File: config.mk
export PLATFORM = ihp-sg13g2
export DESIGN_NAME = seq_div_8bit
export DESIGN_NICKNAME = d
export VERILOG_FILES = /design/src/rtl/div_pkg.sv /design/src/rtl/div_step.sv /design/src/rtl/seq_div_8bit.sv
export SDC_FILE = /design/constraint.sdc
export NUM_CORES = 1
export LEC_CHECK = 0
export BUFFER_PORTS_ARGS = -buffer_cell sg13g2_buf_2
export CAP_MARGIN = 20
export CORE_MARGIN = 25
export CORE_UTILIZATION = 50
export DETAILED_ROUTE_END_ITERATION = 6
export GPL_TIMING_DRIVEN = 0
export PLACE_DENSITY = 0.69
export RECOVER_POWER = 25
export SYNTH_ARGS = -nofsm -noshare
export SYNTH_HDL_FRONTEND = slang
export SYNTH_SLANG_ARGS = --single-unit
File: constraint.sdc
create_clock -name clk -period 3.95 [get_ports clk]
set_input_delay 0.79 -clock clk [delete_from_list [all_inputs] [get_ports clk]]
set_output_delay 0.79 -clock clk [all_outputs]
set_load 0.1 [all_outputs]
File: src/rtl/div_pkg.sv
// Shared constants and state encoding for the sequential restoring divider.
package div_pkg;

    localparam int DIV_WIDTH = 8;

    typedef enum logic [1:0] {
        IDLE = 2'd0,
        RUN  = 2'd1,
        DONE = 2'd2
    } state_t;

    localparam logic [7:0] DBZ_QUOT = 8'hFF;

endpackage

File: src/rtl/div_step.sv
// One combinational unsigned restoring-division step: shift in the next
// dividend bit, subtract the divisor if it fits, and emit the quotient bit.
module div_step
    import div_pkg::*;
#(
    parameter int WIDTH = DIV_WIDTH
) (
    input  logic [WIDTH-1:0] i_prem,
    input  logic             i_bit,
    input  logic [WIDTH-1:0] i_dvs,
    output logic [WIDTH-1:0] o_rem,
    output logic             o_qbit
);

    logic [WIDTH:0] w_sh;

    // A non-negative difference is always below the divisor, so it fits in WIDTH bits.
    assign w_sh   = {i_prem, i_bit};
    assign o_qbit = (w_sh >= {1'b0, i_dvs});
    assign o_rem  = o_qbit ? (w_sh[WIDTH-1:0] - i_dvs) : w_sh[WIDTH-1:0];

endmodule

File: src/rtl/seq_div_8bit.sv
// Sequential 8-bit unsigned divider: IDLE/RUN/DONE FSM, one restoring step
// per RUN cycle, divide-by-zero short-cut, one-cycle done pulse.
module seq_div_8bit
    import div_pkg::*;
#(
    parameter int WIDTH = DIV_WIDTH
) (
    input  logic             clk,
    input  logic             rst,
    input  logic             start,
    input  logic [WIDTH-1:0] dividend,
    input  logic [WIDTH-1:0] divisor,
    output logic             busy,
    output logic             done,
    output logic [WIDTH-1:0] quot,
    output logic [WIDTH-1:0] rem,
    output logic             div_by_zero
);

    localparam logic [3:0] LAST_STEP = 4'(WIDTH - 1);

    state_t           r_state;
    state_t           w_state_nxt;
    logic [3:0]       r_cnt;
    logic [WIDTH-1:0] r_dvd;
    logic [WIDTH-1:0] r_dvs;
    logic [WIDTH-1:0] r_prem;
    logic [WIDTH-1:0] r_q;
    logic [WIDTH-1:0] r_quot;
    logic [WIDTH-1:0] r_rem;
    logic             r_dbz;
    logic             r_zero;
    logic [WIDTH-1:0] w_rem;
    logic             w_qbit;
    logic             w_accept;

    div_step #(.WIDTH(WIDTH)) u_step (
        .i_prem (r_prem),
        .i_bit  (r_dvd[WIDTH-1]),
        .i_dvs  (r_dvs),
        .o_rem  (w_rem),
        .o_qbit (w_qbit)
    );

    assign w_accept = (r_state == IDLE) && start;

    always_ff @(posedge clk or posedge rst) begin
        if (rst) r_state <= IDLE;
        else     r_state <= w_state_nxt;
    end

    // A zero divisor spends a single RUN cycle, so its DONE lands one edge after acceptance.
    always_comb begin
        w_state_nxt = r_state;
        case (r_state)
            IDLE:    if (start) w_state_nxt = RUN;
            RUN:     if (r_zero || (r_cnt == LAST_STEP)) w_state_nxt = DONE;
            DONE:    w_state_nxt = IDLE;
            default: w_state_nxt = IDLE;
        endcase
    end

    always_ff @(posedge clk or posedge rst) begin
        if (rst) begin
            r_cnt  <= '0;
            r_quot <= '0;
            r_rem  <= '0;
            r_dbz  <= 1'b0;
            r_zero <= 1'b0;
        end else if (w_accept) begin
            r_cnt  <= '0;
            r_zero <= (divisor == '0);
            if (divisor != '0) r_dbz <= 1'b0;
        end else if (r_state == RUN) begin
            r_cnt <= r_cnt + 4'd1;
            if (r_zero) begin
                r_quot <= WIDTH'(DBZ_QUOT);
                r_rem  <= r_dvd;
                r_dbz  <= 1'b1;
            end else if (r_cnt == LAST_STEP) begin
                r_quot <= {r_q[WIDTH-2:0], w_qbit};
                r_rem  <= w_rem;
            end
        end
    end

    always_ff @(posedge clk) begin
        if (w_accept) begin
            r_dvd  <= dividend;
            r_dvs  <= divisor;
            r_prem <= '0;
            r_q    <= '0;
        end else if (r_state == RUN) begin
            r_dvd  <= {r_dvd[WIDTH-2:0], 1'b0};
            r_prem <= w_rem;
            r_q    <= {r_q[WIDTH-2:0], w_qbit};
        end
    end

    assign busy        = (r_state != IDLE);
    assign done        = (r_state == DONE);
    assign quot        = r_quot;
    assign rem         = r_rem;
    assign div_by_zero = r_dbz;

endmodule

# Word-level counts from Yosys, hierarchy flattened

Index checks and enable logic that the tools add are counted.

Bits in registers: 55
Input bits: 19
Output and inout port bits: 19

$add $sub $neg: 2
Order comparisons: 1
Equal/unequal tests: 6
Muxes and demuxes: 16
Bitwise logic cells: 1
Reductions and logical operators: 12

Operator list:

| kind                  | number |
|---|---|
| $mux W8               | 7 |
| $ge A9 B8 Y1          | 1 |
| $logic_not A8 Y1      | 1 |
| $mux W4               | 2 |
| $reduce_bool A2 Y1    | 4 |
| $reduce_bool A8 Y1    | 1 |
| $sub A8 B8 Y8         | 1 |
| $reduce_and A3 Y1     | 2 |
| $add A4 B1 Y4 const B | 1 |
| $eq A4 B3 Y1 const B  | 1 |
| $mux W1               | 4 |
| $mux W2               | 2 |
| $ne A2 B2 Y1 const B  | 2 |
| $pmux W2 S2           | 1 |
| $eq A2 B1 Y1 const B  | 1 |
| $eq A2 B2 Y1 const B  | 1 |
| $logic_not A2 Y1      | 1 |
| $ne A2 B1 Y1 const B  | 1 |
| $reduce_and A2 Y1     | 1 |
| $logic_and A1 B1 Y1   | 1 |
| $logic_or A1 B1 Y1    | 1 |
| $not A1 Y1            | 1 |

# Logic depth before layout (Yosys ltp)

Gate-level depths: netlist (run 1).

Word-level depth: 4
Depth in mapped cells: 8
Mapped depth without buffers: 7

# Hierarchy

A second synthesis (run 1) with hierarchy kept.

Cells, all modules: 339
Area, all modules: 5,371.8 µm²

By module, submodules not included:

| module       | instances | cells each | area each (µm²) | seq. area each (µm²) |
|---|---|---|---|---|
| seq_div_8bit | 1         | 262        | 4,582.6         | 2,694.4 |
| div_step     | 1         | 77         | 789.2           | 0.0 |

# Worst setup path after synthesis (run 1)

OpenSTA, ideal clock, no wires.

Kind: flip-flop to output port
From: register r_state[1]
To: output port done
Data arrival time: 0.834 ns
Data required time: 3.160 ns
Path slack: 2.326 ns
Stages on the path, launching flop included: 2
Path through: dfrbpq_1 > nor2b_1

Cells in the longest elaborated chain, start to end: 1

Ends and longest elaborated chain:

| what                   | line                | source |
|---|---|---|
| start, declared        | seq_div_8bit.sv:22  | `state_t r_state;` |
| start signal, assigned | seq_div_8bit.sv:49  | `else r_state <= w_state_nxt;` |
| $eq A2 B2 Y1           | seq_div_8bit.sv:101 | `assign done = (r_state == DONE);` |
| end, declared          | seq_div_8bit.sv:14  | `output logic done,` |

No other way between the ends.

# Worst setup path in the final report (run 1)

From: register r_prem[3]
To: register r_rem[3], in the netlist rem[3]

Cells in the longest elaborated chain, start to end: 4

Ends and longest elaborated chain:

| what                   | line               | source |
|---|---|---|
| start, declared        | seq_div_8bit.sv:27 | `logic [WIDTH-1:0] r_prem;` |
| start signal, assigned | seq_div_8bit.sv:95 | `r_prem <= w_rem;` |
| $ge A9 B8 Y1           | div_step.sv:19     | `assign o_qbit = (w_sh >= {1'b0, i_dvs});` |
| $mux W8                | div_step.sv:20     | `assign o_rem = o_qbit ? (w_sh[WIDTH-1:0] - i_dvs) : w_sh[WIDTH-1:0];` |
| $mux W8                | seq_div_8bit.sv:80 | `end else if (r_cnt == LAST_STEP) begin` |
| $mux W8                | seq_div_8bit.sv:76 | `if (r_zero) begin` |
| end signal, assigned   | seq_div_8bit.sv:78 | `r_rem <= r_dvd;` |
| end signal, assigned   | seq_div_8bit.sv:82 | `r_rem <= w_rem;` |
| end, declared          | seq_div_8bit.sv:30 | `logic [WIDTH-1:0] r_rem;` |

No other way between the ends. The select of a mux whose other input is x is not followed.
A chain may end at the register's enable or synchronous reset.

==> results of run 1 <==
## worst max-delay path: stages (launching register included)
cell and delay [ns]:
dfrbpq_1 0.20, buf_1 0.16, nor2b_2 0.16, nor3_1 0.05, or2_1 0.12, a221oi_1 0.21, buf_2 0.14, buf_1 0.18
nand3_1 0.13, xor2_1 0.15, a22oi_1 0.10
## per-layer routing
metal / global-route usage, % / vias up / share of wire, %
Metal2: 16.9 / 1233 / 51
Metal5: 0 / - / 0.16
Metal1: - / 1405 / -
Metal4: 0 / 3 / 3.7
Metal3: 11.0 / 83 / 46
## sequential cells by signal, indices dropped and copies added (netlist names)
name         cells
div_by_zero      1
quot             8
r_cnt            4
r_dvd            8
r_dvs            8
r_prem           8
r_q              7
r_state          2
r_zero           1
rem              8
## power by group through the flow
stage | Clock, W | Sequential [W] | Combinational [W]
2_1_floorplan | 0 | 0.00136 | 0.000674
3_3_place_gp | 0 | 0.00121 | 0.00107
3_5_place_dp | 0 | 0.00121 | 0.00113
4_1_cts | 0.000212 | 0.00120 | 0.00114
5_1_grt | 0.000235 | 0.00122 | 0.00126
6_report | 0.000208 | 0.00120 | 0.00115
## cell families (layout without fill, tap and decap cells)
logic type,after synthesis,in the layout,share of synthesized area [%]
simple gates,152,152,25.0
compound gates,80,80,14.9
flops,55,55,50.4
buf+inv,38,107,4.55
xor+xnor,11,11,2.99
mux,6,6,2.04
other cells,1,31,0.136
## through the flow
stage               util [%]  total power, W  hold slack [ns]
finish                  61.4         0.00255            0.306
global route            61.4         0.00271            0.323
CTS                     61.4         0.00255            0.310
detailed placement      60.0         0.00235            0.293
global placement        58.5         0.00227            0.277
floorplan                  -         0.00204            0.264
## Yosys cell counts, types with 11 or more instances
master / instances
o21ai_1: 44
inv_1: 20
buf_1: 16
dfrbpq_1: 55
nand3_1: 37
nor2_1: 14
a22oi_1: 16
nor2b_1: 11
nand2b_1: 13
a21oi_1: 11
nand2_1: 45
## worst paths after layout
kind / start / to / slack, ns / cells after the start
hold / removal: div_by_zero$_DFFE_PP0P_ / div_by_zero$_DFFE_PP0P_ / 0.31 / 2
max in group asynchronous: rst / quot[0]$_DFFE_PP0P_ / 2.71 / 4
setup / recovery: r_prem[3]$_SDFFE_PP0P_ / rem[3]$_DFFE_PP0P_ / 2.20 / 10
min in group asynchronous: rst / r_cnt[3]$_DFFE_PP0P_ / 0.92 / 3
setup reg to reg: r_prem[3]$_SDFFE_PP0P_ / rem[3]$_DFFE_PP0P_ / 2.20 / 10
hold reg to reg: div_by_zero$_DFFE_PP0P_ / div_by_zero$_DFFE_PP0P_ / 0.31 / 2
## area by class of cell
type	instances	area (um2)
Inverter	20	109
Fill cell	563	3900
Clock inverter	1	5.44
Tie cell	31	225
Clock buffer	9	131
Timing Repair Buffer	59	494
Multi-Input combinational cell	249	2400
Sequential cell	55	2690
Buffer	18	134
==> summary.txt, run 1 <==
Timing
  • Fin. max-slew vios: 0
  • Setup TNS: 0 ns
  • Final Skew: 0.00954 ns
  • RSZ-0062 raised after global routing: no
  • Worst-margin pin slew: 0.287 ns
  • PnR worst setup slack: 2.20 ns
  • Max-Slew Margin vs Limit: approximately nine tenths
  • Hold Fails Final Rpt: 0
  • Max-fanout violation count: 0
  • Final setup fails: 0
  • Max Clk Rate: 572 MHz
  • Tmin final: approximately 1.7 ns
  • Final period utilization: between 40 and 50%

Clocking
  • Total CTS buffers: 9
  • Deepest clock path buffer count: 2
  • Post-CTS Setup Inserts: 0
  • Hold buffer count at CTS: 0
  • Clk sinks: 55
  • CTS root buf: buf_4
  • Reg clk slew, reported paths: 0.06 ns
  • CTS H-tree lvls: 3
  • CTS tree: built
  • CTS-repair resized insts: 0
  • Skew-Pair Late Insertion Delay: 0.24 ns

Route
  • Metal3 routed WL: 5360 um
  • Post-DRT Antenna Nets: 0
  • WL Metal2: 5950 um
  • Drt first-iter violations: around 160
  • Routed WL: roughly 12,000 um
  • DRC viols: 0
  • Metal4 Routed Length: 432 um
  • Drt first pass iters: 4
  • Vias: approximately 2,700
  • DR WL/cell: 26.6 um
  • DR vias/cell: 6.16

Power and ir drop
  • Pwr Density: 412 nW/um2
  • Internal power: ~0.0016 W
  • P_leak: around 270 nW
  • Sw frac: 38.7%
  • Clk pwr share: slightly above 8%
  • Comb power frac: 45.0%
  • Sequential share of power: between 40 and 50%
  • Switching Power: a little under 0.001 W
  • Worst IR Drop VDD: between 3000 and 4000 uV

GRT
  • First-pass GRT wire length: 18,300 um
  • Total grt overflow: 0
  • Initial antenna violation count: 0
  • Vias in the first global route: 2,749
  • Largest net degree at the start of global routing: 9
  • GR Util All Layers: between 6 and 7%

Finish
  • Commonest cells after routing, fill and taps aside: dfrbpq_1 (55), nand2_1 (45), o21ai_1 (44)
  • Share of layout cells above drive strength 1: 11.3%
  • Design Area, Final: 6200 um2
  • Most common cell after layout, fill and taps aside: dfrbpq_1
  • Final net count: 462
  • # diodes: 0
  • Layout area overhead: 15.8%
  • Final std cells w/o fill: 442

Floorplan
  • Core Region: 10,100 um2
  • Die height: 153 um
  • Die ar.: 23,500 um2
  • I/O pin count: 38
  • Starting Density: 53.0%
  • # rows: 26
  • Die W: 153 um
  • Tap cells: 0

Yosys
  • Yosys top cell by area: dfrbpq_1
  • Yosys warning total: 1
  • Synth Flop Type: dfrbpq_1
  • Seq/Total Area, Yosys: 50.4%
  • Synth cell types: 31
  • Post-synthesis cell count: 343
  • Register bit total from synthesis: 55
  • Syn_area_per_cell: between 15 and 20 um2
  • Synth area leaders: dfrbpq_1 (50%), o21ai_1 (7.5%), nand3_1 (6.3%)
  • Post-synth top area share: between 50% and 60%
  • Cell Area, Synth: 5350 um2

Critical path
  • Critical Path RT: 4.05 ns
  • CP endpoint kind: flip-flop
  • Critical path arrival: around 1.9 ns
  • Startpoint Class: flip-flop
  • WS Path Type: flip-flop to flip-flop
  • Max Fanout on Critical Path: 8

Place
  • Pre-CTS setup slack: 2.10 ns
  • PortBufs: 37
  • RD Place Congestion: 0.497
  • Placed cells: 432
  • Dpl hpwl: 9290 um
  • Placed cell areas: slightly above 6000 um2

Worst hold path
  • Hold WC Path Type: flip-flop to flip-flop

Flow run
  • Max Cap Viol: 0

Status
  • Status: finished clean
Note: power is estimated with default switching activity, not from simulation.
==> inputs of run 2 (changes only) <==
--- a/config.mk
+++ b/config.mk
@@ -11,7 +11,7 @@
 export CORE_UTILIZATION = 50
 export DETAILED_ROUTE_END_ITERATION = 6
 export GPL_TIMING_DRIVEN = 0
-export PLACE_DENSITY = 0.69
+export PLACE_DENSITY = 0.72
 export RECOVER_POWER = 25
 export SYNTH_ARGS = -nofsm -noshare
 export SYNTH_HDL_FRONTEND = slang
==> constraint.sdc (replaced) <==
create_clock -name clk -period 1.4 [get_ports clk]
set_input_delay 0.28 -clock clk [delete_from_list [all_inputs] [get_ports clk]]
set_output_delay 0.28 -clock clk [all_outputs]
set_load 0.1 [all_outputs]
==> run 2 against run 1 <==
The flow now finishes with violations (negative setup slack). Wire length down 0.58%. Sequential cell count unchanged. Fmax up 20%. Die area unchanged. Clock skew up 0.0034 ns. Non-clock buffer count up 22. Core utilization up 2.8 points. Hold slack worse by 0.11 ns. Critical endpoint is now rem[7]$_DFFE_PP0P_. Largest cell class unchanged. Highest routed layer is now Metal4.
==> summary.txt, run 2 (synthesized netlist as in run 1, its figures left out) <==
Timing
  • Hold Fails Final Rpt: 0
  • Final setup fails: 15
  • Final period utilization: 104%
  • Worst-margin pin slew: between 0.2 and 0.3 ns
  • Fin. max-slew vios: 0
  • Hold Slack: 0.199 ns
  • RSZ-0062 raised after global routing: yes
  • Setup TNS: -0.336 ns
  • Max-fanout violation count: 0
  • Tmin final: about 1.5 ns
  • Max Clk Rate: ~690 MHz
  • Final Skew: around 0.013 ns
  • Max-Slew Margin vs Limit: 89.9%
  • PnR worst setup slack: -0.0564 ns

Critical path
  • Most frequent CP cell: a221oi_1
  • Crit-path max cell delay: 0.21 ns
  • WS Path Type: flip-flop to flip-flop
  • Slowest-stage cell, CP: dfrbpq_2
  • CP bufs+invs: 3
  • Critical path's top delay family: compound AO/OA/AOI/OAI gates
  • Critical path arrival: 1.57 ns
  • Startpoint Class: flip-flop
  • Worst-path cell chain: buf_8 > nor2b_2 > o21ai_1 > buf_1 > nor4_2 > a221oi_1 > buf_2 > xnor2_1 > a221oi_1 > a22oi_1
  • Max Fanout on Critical Path: 6
  • Critical Path RT: 1.51 ns
  • CP endpoint kind: flip-flop

Floorplan
  • I/O pin count: 38
  • # rows: 26
  • Core Region: 10,100 um2
  • Starting Density: a little over half
  • Die height: 153 um
  • Tap cells: 0
  • Die W: 153 um
  • Die ar.: 23,500 um2

Finish
  • Final net count: 484
  • Commonest cells after routing, fill and taps aside: buf_1 (52), dfrbpq_1 (48), buf_2 (45)
  • Final std cells w/o fill: 464
  • Most common cell after layout, fill and taps aside: buf_1
  • # diodes: 0
  • Reg area: roughly 2700 um2
  • FILL cells: 560
  • Share of layout cells above drive strength 1: 17.5%
  • Area of the multi-input gates: 2470 um2
  • Design Area, Final: between 6000 and 7000 um2
  • Layout area overhead: 21.2%

Route
  • Drt first-iter violations: just under 200
  • Drt first pass iters: 4
  • Routed WL: 11,700 um
  • Vias: 2,775
  • Post-DRT Antenna Nets: 0
  • DR WL/cell: 25.2 um
  • DRC viols: 0
  • DR vias/cell: 5.98

Place
  • RD Place Congestion: 0.484
  • PortBufs: 37
  • Placed cell areas: 6060 um2
  • Dpl hpwl: 8880 um
  • Placed cells: 432

GRT
  • Global routing usage on Metal3: between 10 and 15%
  • Total grt overflow: 0
  • GRT Metal2 Usage: roughly 16%
  • First-pass GRT wire length: 18,300 um
  • Busiest metal layer after global routing: Metal2
  • Metal4 Use GR: 0.230%
  • Initial antenna violation count: 0
  • Vias in the first global route: 2,838
  • GR Util All Layers: 6.80%
  • Largest net degree at the start of global routing: 9

Clocking
  • Reg clk slew, reported paths: about 0.06 ns
  • Total CTS buffers: 9
  • CTS root buf: buf_4
  • Hold buffer count at CTS: 0
  • CTS H-tree lvls: 3
  • CTS tree: built
  • Deepest clock path buffer count: 2
  • Clk sinks: 55
  • Skew-Pair Late Insertion Delay: roughly 0.24 ns

Status
  • Status: finished with violations
  • Failing checks: negative setup slack

Power and ir drop
  • Pwr Total: 0.00761 W
  • Worst IR Drop VDD: roughly 11,000 uV
  • Pwr Density: roughly 1200 nW/um2
  • P_leak: 253 nW

Worst hold path
  • Hold WC Path Type: input port to flip-flop

Flow run
  • Max Cap Viol: 0
[run 2: cell count changes in the layout (fill, tap and decap cells not counted), moves of 4 or more]
cell / change
nor2b_2: +4
buf_2: +7
nor2b_1: -4
dfrbpq_1: -7
dfrbpq_2: +7
buf_1: +13
[run 2: worst paths after layout]
check | start | to | slack, ns | cells past startpoint
worst max-delay path | r_prem[3]$_SDFFE_PP0P_ | rem[7]$_DFFE_PP0P_ | -0.06 | 10
worst min-delay path | divisor[5] | r_dvs[5]$_DFFE_PP_ | 0.20 | 3
worst max register to register | r_prem[3]$_SDFFE_PP0P_ | rem[7]$_DFFE_PP0P_ | -0.06 | 10
worst min register to register | div_by_zero$_DFFE_PP0P_ | div_by_zero$_DFFE_PP0P_ | 0.30 | 2
max in group asynchronous | rst | quot[5]$_DFFE_PP0P_ | 0.67 | 4
min in group asynchronous | rst | r_cnt[1]$_DFFE_PP0P_ | 0.40 | 3
[run 2: where the power goes]
part | switching [W] | internal, W
sequential | 0.000339 | 0.00304
clock | 0.000344 | 0.000240
combinational | 0.00221 | 0.00143
total | 0.00290 | 0.00471
[run 2: stage by stage]
| stage | setup slack, ns | utilization (%) |
|---|---|---|
| 2_1_floorplan | 0.0634 | - |
| 3_3_place_gp | -0.0872 | 58.5 |
| 3_5_place_dp | -0.277 | 60.0 |
| 4_1_cts | -0.0134 | 62.8 |
| 5_1_grt | -0.169 | 64.2 |
| 6_report | -0.0564 | 64.2 |
[run 2: worst min-delay path, cell delays in order]
cell and delay (ns):
buf_2 0.06, nand2_1 0.03, o21ai_1 0.04
[run 2: repair_timing]
action / 4_1_cts / 5_1_grt
resized for setup: 19 / 15
endpoints found under the setup margin: 23 / 26
pin swaps: 11 / 19
setup buffers: 10 / 17
cloned: 0 / 0
[run 2: area by class of cell]
class                      instances  area share [%]
sequential                        55            41.8
tie                               31            3.47
clock inverter                     1          0.0840
inverter                          20            1.71
buffer                            17            1.93
clock buffer                       9            2.02
multi-input combinational        249            38.1
timing repair buffer              82            10.9
[run 2: layer usage]
layer   up-vias  share of wire (%)  routed length (um)
Metal1     1450                  -                   -
Metal2     1268                 52                6080
Metal3       57                 45                5210
Metal4        0                3.5                 406
Metal5        -                  0                   0
